[config.mk]
export PLATFORM = ihp-sg13g2
export DESIGN_NAME = spi_flash_arbiter
export DESIGN_NICKNAME = d
export VERILOG_FILES = /design/src/rtl/spi_flash_arbiter.sv
export SDC_FILE = /design/constraint.sdc
export NUM_CORES = 1
export LEC_CHECK = 0
export ABC_AREA = 1
export BUFFER_PORTS_ARGS = -buffer_cell sg13g2_buf_2
export CORE_UTILIZATION = 56
export DETAILED_ROUTE_END_ITERATION = 10
export HOLD_SLACK_MARGIN = 0.12
export PLACE_DENSITY = 0.83
export SLEW_MARGIN = 20
export SYNTH_ARGS = -nofsm -noshare
export SYNTH_HDL_FRONTEND = slang
export SYNTH_SLANG_ARGS = --single-unit
[constraint.sdc]
create_clock -name clk -period 2.4 [get_ports clk]
set_clock_uncertainty 0.15 [all_clocks]
set_input_delay 0.36 -clock clk [delete_from_list [all_inputs] [get_ports clk]]
set_output_delay 0.36 -clock clk [all_outputs]
set_load 0.02 [all_outputs]
[src/rtl/spi_flash_arbiter.sv]
// Shares the quad-SPI flash reader between the fetch and memory-unit ports.
// Round-robin grant, recvDone edge detection, and an optional single-word read buffer.
module spi_flash_arbiter #(
    parameter bit CACHE_EN = 1'b1
) (
    input  logic        clk,
    input  logic        reset,
    input  logic        if_req,
    input  logic [23:0] if_addr,
    output logic        if_ack,
    output logic [31:0] if_data,
    input  logic        mu_req,
    input  logic [23:0] mu_addr,
    output logic        mu_ack,
    output logic [31:0] mu_data,
    input  logic        flush,
    output logic        spi_start,
    output logic [23:0] spi_address,
    input  logic [31:0] spi_instr,
    input  logic        spi_initDone,
    input  logic        spi_recvDone
);

    typedef enum logic [2:0] {INIT, IDLE, ISSUE, WAIT, RESP} state_t;

    localparam logic PORT_IF = 1'b0;
    localparam logic PORT_MU = 1'b1;

    state_t      state;
    state_t      state_next;

    logic        last_grant;
    logic        cur_port;
    logic [23:0] cur_addr;
    logic        rd_q;

    logic        buf_valid;
    logic [23:0] buf_addr;
    logic [31:0] buf_data;

    logic        grant_mu;
    logic [23:0] gnt_addr;
    logic        hit;
    logic        rise;
    logic        issue;
    logic        resp_en;
    logic        resp_port;
    logic [31:0] resp_data;

    always_ff @(posedge clk or negedge reset) begin
        if (!reset) begin
            state <= INIT;
        end else begin
            state <= state_next;
        end
    end

    // Loss of reader initialisation overrides every other transition.
    always_comb begin
        state_next = state;
        grant_mu   = mu_req && (!if_req || (last_grant == PORT_IF));
        gnt_addr   = grant_mu ? mu_addr : if_addr;
        hit        = CACHE_EN && buf_valid && !flush && (gnt_addr == buf_addr);
        rise       = spi_recvDone && !rd_q;
        issue      = 1'b0;
        resp_en    = 1'b0;
        resp_port  = cur_port;
        resp_data  = spi_instr;

        case (state)
            INIT: begin
                if (spi_initDone) begin
                    state_next = IDLE;
                end
            end
            IDLE: begin
                if (if_req || mu_req) begin
                    if (hit) begin
                        state_next = RESP;
                        resp_en    = 1'b1;
                        resp_port  = grant_mu;
                        resp_data  = buf_data;
                    end else begin
                        state_next = ISSUE;
                        issue      = 1'b1;
                    end
                end
            end
            ISSUE: begin
                if (!spi_recvDone) begin
                    state_next = WAIT;
                end
            end
            WAIT: begin
                if (rise) begin
                    state_next = RESP;
                    resp_en    = 1'b1;
                end
            end
            RESP: begin
                state_next = IDLE;
            end
            default: begin
                state_next = INIT;
            end
        endcase

        if (!spi_initDone) begin
            state_next = INIT;
            issue      = 1'b0;
            resp_en    = 1'b0;
        end
    end

    always_ff @(posedge clk or negedge reset) begin
        if (!reset) begin
            rd_q        <= 1'b0;
            if_ack      <= 1'b0;
            mu_ack      <= 1'b0;
            if_data     <= 32'h0;
            mu_data     <= 32'h0;
            spi_start   <= 1'b0;
            spi_address <= 24'h0;
            cur_addr    <= 24'h0;
            cur_port    <= PORT_IF;
            last_grant  <= PORT_IF;
            buf_valid   <= 1'b0;
            buf_addr    <= 24'h0;
            buf_data    <= 32'h0;
        end else begin
            rd_q      <= spi_recvDone;
            if_ack    <= resp_en && (resp_port == PORT_IF);
            mu_ack    <= resp_en && (resp_port == PORT_MU);
            spi_start <= (state_next == ISSUE) || (state_next == WAIT);

            if (resp_en && (resp_port == PORT_IF)) begin
                if_data <= resp_data;
            end
            if (resp_en && (resp_port == PORT_MU)) begin
                mu_data <= resp_data;
            end

            if ((state == IDLE) && (if_req || mu_req)) begin
                cur_addr <= gnt_addr;
                cur_port <= grant_mu;
            end

            if (issue) begin
                spi_address <= gnt_addr;
            end

            if (state == RESP) begin
                last_grant <= cur_port;
            end

            // A refill from an in-flight read wins over a flush in the same cycle.
            if ((state_next == INIT) || flush) begin
                buf_valid <= 1'b0;
            end
            if ((state == WAIT) && resp_en) begin
                buf_valid <= 1'b1;
                buf_addr  <= cur_addr;
                buf_data  <= spi_instr;
            end
        end
    end

endmodule

-- Word-level counts from Yosys, hierarchy flattened
Cells that the tools add are included.
- logic and storage cells: 66
- register bits after elaboration: 178
- input port bits: 87
- bitwise gates (word level): 2
- mux-type cells: 24
- reduce and logical (&&, ||, !) cells: 19
- equality and inequality tests: 7
- operator list (kind ; number):
    2-to-1 mux 32 bit ; 3
    equality test 24 bit ; 1
    2-to-1 mux 24 bit ; 1
    2-to-1 mux 3 bit ; 5
    2-to-1 mux 1 bit ; 13
    equality test 3 x 2 -> 1 bit, second input constant ; 4
    one-hot mux 3 bit (4 select lines) ; 1
    logical AND 1 bit ; 8
    logical NOT 3 bit ; 2
    logical OR 1 bit ; 4
    equality test 3 x 1 -> 1 bit, second input constant ; 1
    equality test 3 bit, second input constant ; 1
    logical NOT 1 bit ; 3
    NOT 1 bit ; 2
    one-hot mux 1 bit (2 select lines) ; 1
    nonzero test 2 bit ; 1
    OR reduction 2 bit ; 1

-- Depth between registers and ports, before layout
Gate-level depths: netlist of the first run.
- depth after elaboration: 14
- gate-level depth with buffers: 21
- mapped depth without buffers: 17

-- Least setup slack after synthesis of the first run
Ideal clock, no wire load.
- kind: input -> register
- start: input mu_req
- end: register if_data[10]
- slack: 0.389 ns
- stages on the path: 17
- library setup time: 0.118 ns
- data required time: 2.132 ns
- data arrival time: 1.743 ns
- path buffers: 7
- cell sequence: buf_8 buf_2 buf_4 nand3_1 nand3_1 nand2_1 nor2_1 nand3_1 nor2_1 buf_4 nand2_2 buf_4 a21oi_2 buf_8 buf_4 nand3_1 nand2_1
- longest elaborated chain between the ends: 9
- elaborated cells on any way between the ends: 17
- classes of those cells: eq/ne: 1; mux: 11; bitwise: 1; reduce/logical: 4
- RTL lines (element ; line ; RTL):
    start: declaration ; 12 ; input logic mu_req,
    logical AND 1 bit ; 61 ; grant_mu = mu_req && (!if_req || (last_grant == PORT_IF));
    2-to-1 mux 24 bit ; 62 ; gnt_addr = grant_mu ? mu_addr : if_addr;
    equality test 24 bit ; 63 ; hit = CACHE_EN && buf_valid && !flush && (gnt_addr == buf_addr);
    logical AND 1 bit ; 63 ;
    2-to-1 mux 1 bit ; 78 ; if (hit) begin
    2-to-1 mux 1 bit ; 77 ; if (if_req || mu_req) begin
    one-hot mux 1 bit (2 select lines) / 2-to-1 mux 1 bit (equally long branches) ; 70 ; case (state)
    2-to-1 mux 1 bit / NOT 1 bit (equally long branches) ; 108, 136 ;
    logical AND 1 bit ; 136 ; if (resp_en && (resp_port == PORT_IF)) begin
    end signal: assignment ; 137 ; if_data <= resp_data;
    end: declaration ; 11 ; output logic [31:0] if_data,
Parallel ways exist; a longest one is shown, timed or not.
A chain may end at the register's enable or synchronous reset.

-- Worst setup path in the final report of the first run
- start: register last_grant
- end: register mu_data[2]
- longest elaborated chain between the ends: 11
- elaborated cells on any way between the ends: 17
- classes of those cells: eq/ne: 1; mux: 11; bitwise: 1; reduce/logical: 4
- RTL lines (element ; line ; RTL):
    start: declaration ; 32 ; logic last_grant;
    start signal: assignment ; 153 ; last_grant <= cur_port;
    NOT 1 bit (*) ; 61 ;
    logical OR 1 bit (*) ; 61 ;
    logical AND 1 bit (*) ; 61 ;
    2-to-1 mux 24 bit ; 62 ;
    equality test 24 bit ; 63 ;
    logical AND 1 bit ; 63 ;
    2-to-1 mux 1 bit ; 78 ;
    2-to-1 mux 1 bit ; 77 ;
    one-hot mux 1 bit (2 select lines) ; 70 ;
    2-to-1 mux 1 bit ; 108 ; if (!spi_initDone) begin
    logical AND 1 bit ; 139 ; if (resp_en && (resp_port == PORT_MU)) begin
    end signal: assignment ; 140 ; mu_data <= resp_data;
    end: declaration ; 15 ; output logic [31:0] mu_data,
Mark *: on every way between the ends. The rest lies on a longest branch, timed or not.

==> results of run 1 <==
## flip-flops by register name (all words and copies together) (netlist names)
register     count
cur_addr        24
if_ack           1
state            3
rd_q             1
mu_data         32
cur_port         1
spi_address     24
buf_valid        1
buf_addr        24
buf_data        32
if_data         32
mu_ack           1
last_grant       1
## stage by stage
stage	setup WS, ns	utilization	cell area, sq um
final	0.140	0.741	20000
after global routing	-0.0337	0.741	20000
after CTS	0.126	0.735	19800
after detailed placement	-0.0483	0.655	17600
after global placement	0.0218	0.655	17600
after floorplan	0.389	-	15500
## cell type report
cell class                 instances  area, sq um  share of cell area
sequential                       177         8670               0.435
multi-input combinational        668         5970               0.299
timing repair buffer             357         3530               0.177
clock buffer                      49         1500              0.0754
inverter                          35          191             0.00955
clock inverter                    15         81.6             0.00409
## layer usage
layer | part of all wire | up-vias
Metal5 | 0.0019 | -
Metal4 | 0.044 | 7
Metal3 | 0.44 | 236
Metal2 | 0.52 | 3593
Metal1 | - | 3927
## Yosys cell counts, drive strengths merged
library cell	instances	area (sq um)
nor3	6	54.4
nor2b	6	54.4
inv	35	191
nand4	1	10.9
nand3b	16	203
nand2	299	2210
dfrbpq	177	8670
nand2b	22	216
xor2	2	29.0
buf	61	633
nand3	135	1220
xnor2	4	58.1
a21oi	42	386
mux2	44	798
o21ai	27	245
nor2	64	472
## critical path, stage by stage, from the launching register on
cell and delay, ns:
sg13g2_dfrbpq_1 0.21, sg13g2_nand2_2 0.07, sg13g2_buf_8 0.09, sg13g2_buf_2 0.12
sg13g2_buf_1 0.10, sg13g2_nand3_1 0.10, sg13g2_nand3_1 0.09, sg13g2_nand2_1 0.09
sg13g2_nor2_1 0.08, sg13g2_nand3_1 0.10, sg13g2_nor2_1 0.08, sg13g2_buf_4 0.13
sg13g2_nand2_2 0.09, sg13g2_a21oi_2 0.10, sg13g2_buf_8 0.10, sg13g2_buf_1 0.06
sg13g2_buf_1 0.15, sg13g2_nand3_1 0.15, sg13g2_nand2_1 0.07
## power by group
part / total, mW / switching [mW] / internal, mW
combinational: 1.77 / 0.998 / 0.773
sequential: 5.51 / 0.335 / 5.18
clock: 2.96 / 0.969 / 2.00
## worst paths after layout
check / start / cells past startpoint / to
min: mu_data[25] / 2 / mu_data[25]
min reg2reg: mu_data[25] / 2 / mu_data[25]
max in group asynchronous: reset / 4 / if_data[5]
max: last_grant / 18 / mu_data[2]
max reg2reg: last_grant / 18 / mu_data[2]
min in group asynchronous: reset / 2 / spi_address[3]
## cells by family after synthesis
group           count (synthesis)
flops                         177
buf+inv                        96
compound gates                 69
mux                            44
simple gates                  549
xor+xnor                        6
## repair_timing
| action | 4_1_cts | 5_1_grt |
|---|---|---|
| endpoints found under the hold margin | 47 | 0 |
| setup endpoints to repair | 0 | 65 |
| hold buffers | 35 | 0 |
| gates resized for setup | 0 | 18 |
| setup buffers | 0 | 10 |
==> flow_summary.json, run 1 <==
{
  "maxCapViolCount": 0,
  "clock-sinks": 177,
  "global_route.overflow_total": 0,
  "cts_buffers": 49,
  "share_of_the_cycle_needed_by_the_critical_path_after_routing": 0.942,
  "leakagePower_nw": 608,
  "whs_ns": 0.135,
  "synth.lib_cells_used.distinct": 23,
  "failed_checks": "max-fanout violations",
  "fp.dieH_microns": 201,
  "busiest_layer": "Metal2",
  "synth.yosys.seq_area_share": 0.561,
  "slew_headroom": 0.882,
  "tritoncts_clock_tree": "built",
  "final.fill_count": 1103,
  "number_of_max_fanout_violations_in_the_final_report": 1,
  "root_buffer": "sg13g2_buf_8",
  "detailroute.via_count": 7763,
  "max_clock_freq_ghz": 0.442,
  "pin_count_of_the_biggest_net_entering_global_routing": 17,
  "irDropWorstVdd_uv": 5610,
  "path_clk_slew_ns": 0.03,
  "setup.worst_path.class": "reg -> reg",
  "vias_in_the_first_global_route": 7889,
  "taps": 0,
  "clk-insertion-delay-late_ns": 0.37,
  "fin_nets": 1375,
  "post_synth_and_or_nand_nor_area_fraction": 0.287,
  "period_minus_slack_ns": 2.26,
  "grt_metal2_use": 0.285,
  "synth-compound-area-share": 0.0409,
  "metal3_length_microns": 15400,
  "h-tree-depth": 5,
  "place.gp.congestion": 0.552,
  "mostFrequentLayoutCell": "sg13g2_nand2_1",
  "synthesis.area_per_instance_sq_um": 16.4,
  "dpl.hpwl_microns": 24900,
  "synth.area.mux_share": 0.0517,
  "detail-route-antenna-nets": 0,
  "crit_path_start_kind": "flip-flop",
  "fp.dieArea_sq_um": 40400,
  "finalNonFillerCells": 1301,
  "worst-r2r-setup-slack_ns": 0.14,
  "worst_setup_path_end_kind": "flip-flop",
  "critPathMaxFanout": 8,
  "drt_iter0_drc": 414,
  "core_sq_um": 26900,
  "hold_class": "reg -> reg",
  "synth_comb_area_leader": "simple AND/OR/NAND/NOR gates",
  "io_pins": 178,
  "synthesis.yosys.warnings": 1,
  "drtPass1Iterations": 5,
  "arrival_ns": 2.36,
  "grtUsagemetal3": 0.179,
  "finalHoldViolations": 0,
  "wirelength_microns": 35300,
  "metal4_usage": 0.00542,
  "detail_route.drc_violations": 0,
  "synthesis.area_sq_um": 15500,
  "max_slew.worst_pin.slew_ns": 0.296,
  "initial_core_util": 0.574,
  "pwr_density_cell_nw_per_um2": 514,
  "antenna-diode-count": 0,
  "die-width_microns": 201,
  "worst_ep_required_time_ns": 2.50,
  "layout.cells.most_common_list": "sg13g2_nand2_1, sg13g2_buf_2, sg13g2_dfrbpq_1, sg13g2_nand3_1, sg13g2_buf_1",
  "grt_first_pass_wirelength_microns": 53400,
  "antenna_found_initial": 0,
  "finalSetupViolations": 0,
  "layout-drive-gt1-share": 0.228,
  "io_buffer_count": 177,
  "placement_rows": 43,
  "vias_per_cell": 5.97,
  "placed_instances": 1192,
  "final_total_power_mw": 10.2,
  "route.layer.metal2.wl_microns": 18300,
  "cells_after_synthesis": 941,
  "routed-wl-metal4_microns": 1570,
  "finalSetupTns_ns": 0,
  "wl_per_cell_microns": 27.2,
  "area_growth_pct": 29.1,
  "synthXorXnorAreaFrac": 0.00564,
  "cts.path.max_buffers": 3,
  "synth_seq_cells": 177,
  "outcome": "finished, violations left",
  "slew_violations": 0,
  "unrepaired_setup_endpoints_after_global_routing": "yes",
  "postSynthNetCount": 1028,
  "grt.total_usage": 0.114
}
(Power assumes the default switching activity.)
==> run 2, diff against run 1 <==
--- a/config.mk
+++ b/config.mk
@@ -7,6 +7,7 @@
 export LEC_CHECK = 0
 export ABC_AREA = 1
-export BUFFER_PORTS_ARGS = -buffer_cell sg13g2_buf_2
+export BUFFER_PORTS_ARGS = -buffer_cell sg13g2_buf_4
 export CORE_UTILIZATION = 56
+export CTS_CLUSTER_SIZE = 6
 export DETAILED_ROUTE_END_ITERATION = 10
 export HOLD_SLACK_MARGIN = 0.12
==> constraint.sdc (replaced) <==
create_clock -name clk -period 2.4 [get_ports clk]
set_clock_uncertainty 0.15 [all_clocks]
set_input_delay 0.24 -clock clk [delete_from_list [all_inputs] [get_ports clk]]
set_output_delay 0.24 -clock clk [all_outputs]
set_load 0.02 [all_outputs]
==> run 2 against run 1 <==
  * The flow still finishes with violations (max-fanout violations)
  * Hold slack gained 0.0034 ns
  * Non-clock buffer count grew 55
  * Count of clock-buffer cells in the layout is the same
  * Fmax shrank 4.2%
  * First-iteration DRC count grew 33%
  * Via count grew 5.7%
  * Sequential share of layout area shrank 3.6 points
  * Critical endpoint is now if_data[1]
==> flow_summary.json, run 2 (same netlist as run 1, synthesis figures left out) <==
{
  "taps": 0,
  "wirelength_microns": 37400,
  "post-route-util": 0.808,
  "maxCapViolCount": 0,
  "metal4_usage": 0.00852,
  "worst_setup_path_end_kind": "flip-flop",
  "wl_per_cell_microns": 27.6,
  "cts_buffers": 49,
  "slew_headroom": 0.886,
  "grt.total_usage": 0.124,
  "vias_in_the_first_global_route": 8262,
  "fin_nets": 1430,
  "placement_rows": 43,
  "crit_path_start_kind": "input pin",
  "dpl_worst_slack_ns": 0.0614,
  "die-width_microns": 201,
  "worst-r2r-setup-slack_ns": 0.11,
  "max_slew.worst_pin.slew_ns": 0.285,
  "fp.dieArea_sq_um": 40400,
  "finalHoldViolations": 0,
  "tritoncts_clock_tree": "built",
  "vias_per_cell": 6.05,
  "layout-drive-gt1-share": 0.220,
  "outcome": "finished, violations left",
  "number_of_max_fanout_violations_in_the_final_report": 1,
  "busiest_layer": "Metal2",
  "worst_ep_required_time_ns": 2.49,
  "h-tree-depth": 5,
  "hold_path.startpoint": "mu_data[10]",
  "irDropWorstVdd_uv": 8920,
  "detail_route.drc_violations": 0,
  "final_total_power_mw": 10.6,
  "cts.path.max_buffers": 3,
  "area_growth_pct": 40.7,
  "max_clock_freq_ghz": 0.424,
  "antenna-diode-count": 0,
  "hold_class": "reg -> reg",
  "failed_checks": "max-fanout violations",
  "slew_violations": 0,
  "worstReg2RegStart": "last_grant",
  "pwr_density_cell_nw_per_um2": 487,
  "path_clk_slew_ns": 0.03,
  "finalSetupViolations": 0,
  "drt_iter0_drc": 551,
  "worst_setup_sp": "if_req",
  "finalSetupTns_ns": 0,
  "core_sq_um": 26900,
  "io_pins": 178,
  "global_route.overflow_total": 0,
  "share_of_the_cycle_needed_by_the_critical_path_after_routing": 0.983,
  "pin_count_of_the_biggest_net_entering_global_routing": 17,
  "grtUsagemetal3": 0.186,
  "root_buffer": "sg13g2_buf_8",
  "top_flop_regs": "buf_data (32), if_data (32), mu_data (32)",
  "mostFrequentLayoutCell": "sg13g2_nand2_1",
  "drtPass1Iterations": 4,
  "clk-insertion-delay-late_ns": 0.37,
  "layout.cells.most_common_list": "sg13g2_nand2_1, sg13g2_buf_4, sg13g2_dfrbpq_1, sg13g2_nand3_1, sg13g2_buf_1",
  "detailroute.via_count": 8205,
  "io_buffer_count": 177,
  "antenna_found_initial": 0,
  "arrival_ns": 2.45,
  "detail-route-antenna-nets": 0,
  "grt_metal2_use": 0.315,
  "grt_first_pass_wirelength_microns": 57500,
  "clock-sinks": 177,
  "fp.dieH_microns": 201,
  "period_minus_slack_ns": 2.36,
  "timing.final.ws_setup_ns": 0.0408,
  "dpl.hpwl_microns": 25500,
  "critPathMaxFanout": 8,
  "leakagePower_nw": 551,
  "place.gp.congestion": 0.560,
  "initial_core_util": 0.574,
  "setup.worst_path.class": "in -> reg"
}
-- run 2: changes by cell type in the layout (fill, tap and decap cells not counted), sizes merged --
| cell | before | now |
|---|---|---|
| dlygate4sd3 | 35 | 83 |
| buf | 371 | 378 |
-- run 2: report_power, final --
group | switching [mW] | total (mW) | internal [mW]
Combinational | 1.04 | 2.05 | 1.01
Sequential | 0.355 | 5.53 | 5.18
Clock | 1.00 | 3.00 | 2.00
-- run 2: worst max-delay path, stage by stage --
cell and delay [ns]:
sg13g2_dlygate4sd3_1 0.36, sg13g2_buf_4 0.08, sg13g2_nand2_2 0.05, sg13g2_nand2_2 0.12, sg13g2_buf_8 0.12, sg13g2_buf_2 0.10, sg13g2_nand2b_1 0.06, sg13g2_nand2_1 0.06
sg13g2_nand2_1 0.05, sg13g2_nand2_1 0.05, sg13g2_nor2_1 0.07, sg13g2_nand3_1 0.10, sg13g2_nor2_2 0.09, sg13g2_buf_8 0.09, sg13g2_nand2_2 0.07, sg13g2_a21oi_2 0.13
sg13g2_buf_1 0.13, sg13g2_nand2_2 0.08, sg13g2_buf_2 0.12, sg13g2_buf_4 0.11, sg13g2_nand2_1 0.05, sg13g2_nand2_1 0.10
-- run 2: per-stage QoR --
step           hold slack (ns)  instance area, sq um  cells
2_1_floorplan            0.122                 15500    941
3_3_place_gp             0.130                 18600   1200
3_5_place_dp             0.131                 18600   1200
4_1_cts                  0.134                 21600   1347
5_1_grt                  0.152                 21700   1356
6_report                 0.138                 21700   1356
-- run 2: area by class of cell --
| cell class | count | area, sq um |
|---|---|---|
| clock buffers | 49 | 1500 |
| clock inverters | 15 | 81.6 |
| fillers | 932 | 5170 |
| inverters | 35 | 191 |
| multi-input cells | 668 | 5990 |
| flip-flops and latches | 177 | 8670 |
| repair buffers | 412 | 5300 |
-- run 2: what timing repair did --
| action | CTS | global route |
|---|---|---|
| endpoints found under the setup margin | 0 | 68 |
| setup buffers | 0 | 9 |
| hold buffers | 83 | 0 |
| endpoints found under the hold margin | 151 | 0 |
| gates resized for setup | 0 | 29 |
-- run 2: path summary, 6_finish.rpt --
| path | endpoint | depth (start not counted) |
|---|---|---|
| hold / removal | mu_data[10] | 2 |
| min in group asynchronous | spi_address[23] | 3 |
| setup / recovery | if_data[1] | 22 |
| setup reg to reg | if_data[1] | 20 |
| hold reg to reg | mu_data[10] | 2 |
| max in group asynchronous | mu_data[4] | 5 |
-- run 2: metal layers --
metal	vias to the layer above	part of all wire	wire length, microns
Metal1	4043	-	-
Metal2	3856	0.52	19500
Metal3	306	0.43	16100
Metal5	-	0	0
Metal4	0	0.048	1810
==> run 3, diff against run 2 <==
MAX_ROUTING_LAYER = Metal4   (was default)
==> run 3 against run 2 <==
  * The flow still finishes with violations (max-fanout violations)
  * Sequential cell count did not move
  * Global-route usage rose by 4.8 points
  * Non-clock buffer count fell by 2
  * Cell area barely moved
  * Setup slack got worse by 0.027 ns
  * Routed wire length fell by 0.13%
  * Cell count shrank 0.15%
  * Core utilization about the same
  * Count of clock-buffer cells in the layout did not move
  * Power about the same
  * Critical path depth down 2
  * Critical endpoint is now mu_data[2]
==> flow_summary.json, run 3 (same netlist as run 1, synthesis figures left out) <==
{
  "root_buffer": "sg13g2_buf_8",
  "period_minus_slack_ns": 2.39,
  "worst_setup_path_end_kind": "flip-flop",
  "outcome": "finished, violations left",
  "irDropWorstVdd_uv": 8930,
  "drt_iter0_drc": 574,
  "crit_top_cell": "sg13g2_nand2_1",
  "global_route.overflow_total": 0,
  "fp.dieArea_sq_um": 40400,
  "core_sq_um": 26900,
  "slew_headroom": 0.891,
  "placement_rows": 43,
  "arrival_ns": 2.48,
  "route.layer.metal2.wl_microns": 19400,
  "area_growth_pct": 40.6,
  "drtPass1Iterations": 5,
  "leakagePower_nw": 550,
  "routed-wl-metal4_microns": 1650,
  "grt_first_pass_wirelength_microns": 57700,
  "pwr_density_cell_nw_per_um2": 487,
  "cts_buffers": 49,
  "detail_route.drc_violations": 0,
  "io_pins": 178,
  "failed_checks": "max-fanout violations",
  "cts.path.max_buffers": 3,
  "metal3_length_microns": 16300,
  "layout.cells.most_common_list": "sg13g2_nand2_1, sg13g2_buf_4, sg13g2_dfrbpq_1, sg13g2_nand3_1, sg13g2_buf_1",
  "final_total_power_mw": 10.6,
  "share_of_the_cycle_needed_by_the_critical_path_after_routing": 0.994,
  "initial_core_util": 0.574,
  "vias_per_cell": 6.03,
  "max_slew.worst_pin.slew_ns": 0.273,
  "whs_ns": 0.140,
  "h-tree-depth": 5,
  "dpl.hpwl_microns": 25500,
  "mostFrequentLayoutCell": "sg13g2_nand2_1",
  "top_flop_regs": "buf_data (32), if_data (32), mu_data (32)",
  "finalHoldViolations": 0,
  "antenna_found_initial": 0,
  "path_clk_slew_ns": 0.03,
  "grt.total_usage": 0.171,
  "vias_in_the_first_global_route": 8295,
  "fp.dieH_microns": 201,
  "max_clock_freq_ghz": 0.419,
  "final_area_sq_um": 21700,
  "placed_area_sq_um": 18600,
  "clock-sinks": 177,
  "fin_nets": 1428,
  "io_buffer_count": 177,
  "setup.worst_path.class": "in -> reg",
  "pin_count_of_the_biggest_net_entering_global_routing": 17,
  "cell_with_the_largest_stage_delay_on_the_worst_path": "sg13g2_dlygate4sd3_1",
  "detailroute.via_count": 8160,
  "number_of_max_fanout_violations_in_the_final_report": 1,
  "hold_class": "reg -> reg",
  "wl_per_cell_microns": 27.6,
  "place.gp.congestion": 0.701,
  "worst_ep_required_time_ns": 2.49,
  "slew_violations": 0,
  "clk-insertion-delay-late_ns": 0.37,
  "antenna-diode-count": 0,
  "taps": 0,
  "finalNonFillerCells": 1354,
  "placed_instances": 1200,
  "wirelength_microns": 37400,
  "crit_path_start_kind": "input pin",
  "finalSetupViolations": 0,
  "crit_path_cell_trace": "dlygate4sd3_1 -> buf_4 -> nand2_2 -> nand2_2 -> buf_8 -> buf_2 -> nand2b_1 -> nand2_1 -> nand2_1 -> nand2_1 -> nor2_2 -> nand3_1 -> nor2_2 -> buf_8 -> nand2_2 -> a21oi_2 -> buf_1 -> buf_1 -> nand3_1 -> nand2_1",
  "final.fill_count": 932,
  "die-width_microns": 201,
  "layout-drive-gt1-share": 0.220,
  "tritoncts_clock_tree": "built",
  "critPathMaxFanout": 8,
  "detail-route-antenna-nets": 0,
  "maxCapViolCount": 0,
  "post-route-util": 0.807,
  "critical-path-max-stage-delay_ns": 0.36
}
run 3: metal layers:
metal / GRT usage / share of wire / vias to the layer above
Metal2: 0.315 / 0.52 / 3838
Metal1: - / - / 4045
Metal5: - / 0 / -
Metal3: 0.187 / 0.44 / 277
Metal4: 0.00819 / 0.044 / 0
run 3: path summary, 6_finish.rpt:
check	from	end	slack, ns	depth (start not counted)
min	mu_data[10]	mu_data[10]	0.14	2
max	if_req	mu_data[2]	0.01	20
max reg2reg	last_grant	mu_data[2]	0.08	18
min in group asynchronous	reset	cur_addr[23]	0.46	3
min reg2reg	mu_data[10]	mu_data[10]	0.14	2
max in group asynchronous	reset	mu_data[4]	1.08	5
run 3: worst max-delay path: cells and delay by family:
kind,cells,cell delay (ns)
compound gates,1,0.19
buf+inv,7,1.08
simple gates,12,0.97
run 3: area by class of cell:
type | instances | area, sq um | area share
clock inverters | 15 | 81.6 | 0.00376
inverters | 35 | 191 | 0.00877
clock buffers | 49 | 1500 | 0.0692
flip-flops and latches | 177 | 8670 | 0.399
multi-input cells | 668 | 6010 | 0.276
repair buffers | 410 | 5280 | 0.243
run 3: report_power, final:
part	total, mW	internal [mW]	switching, mW
Sequential	5.53	5.18	0.354
Combinational	2.05	1.01	1.04
Clock	2.99	2.00	0.996
run 3: repair_timing:
action	4_1_cts	5_1_grt
hold endpoints to repair	151	0
gates resized for setup	0	30
hold buffers	83	0
setup endpoints to repair	0	68
setup buffers	0	8
run 3: per-stage QoR:
stage	setup WS (ns)	setup TNS [ns]
2_1_floorplan	0.509	0
3_3_place_gp	0.129	0
3_5_place_dp	0.0614	0
4_1_cts	0.0316	0
5_1_grt	-0.119	-1.67
6_report	0.0139	0
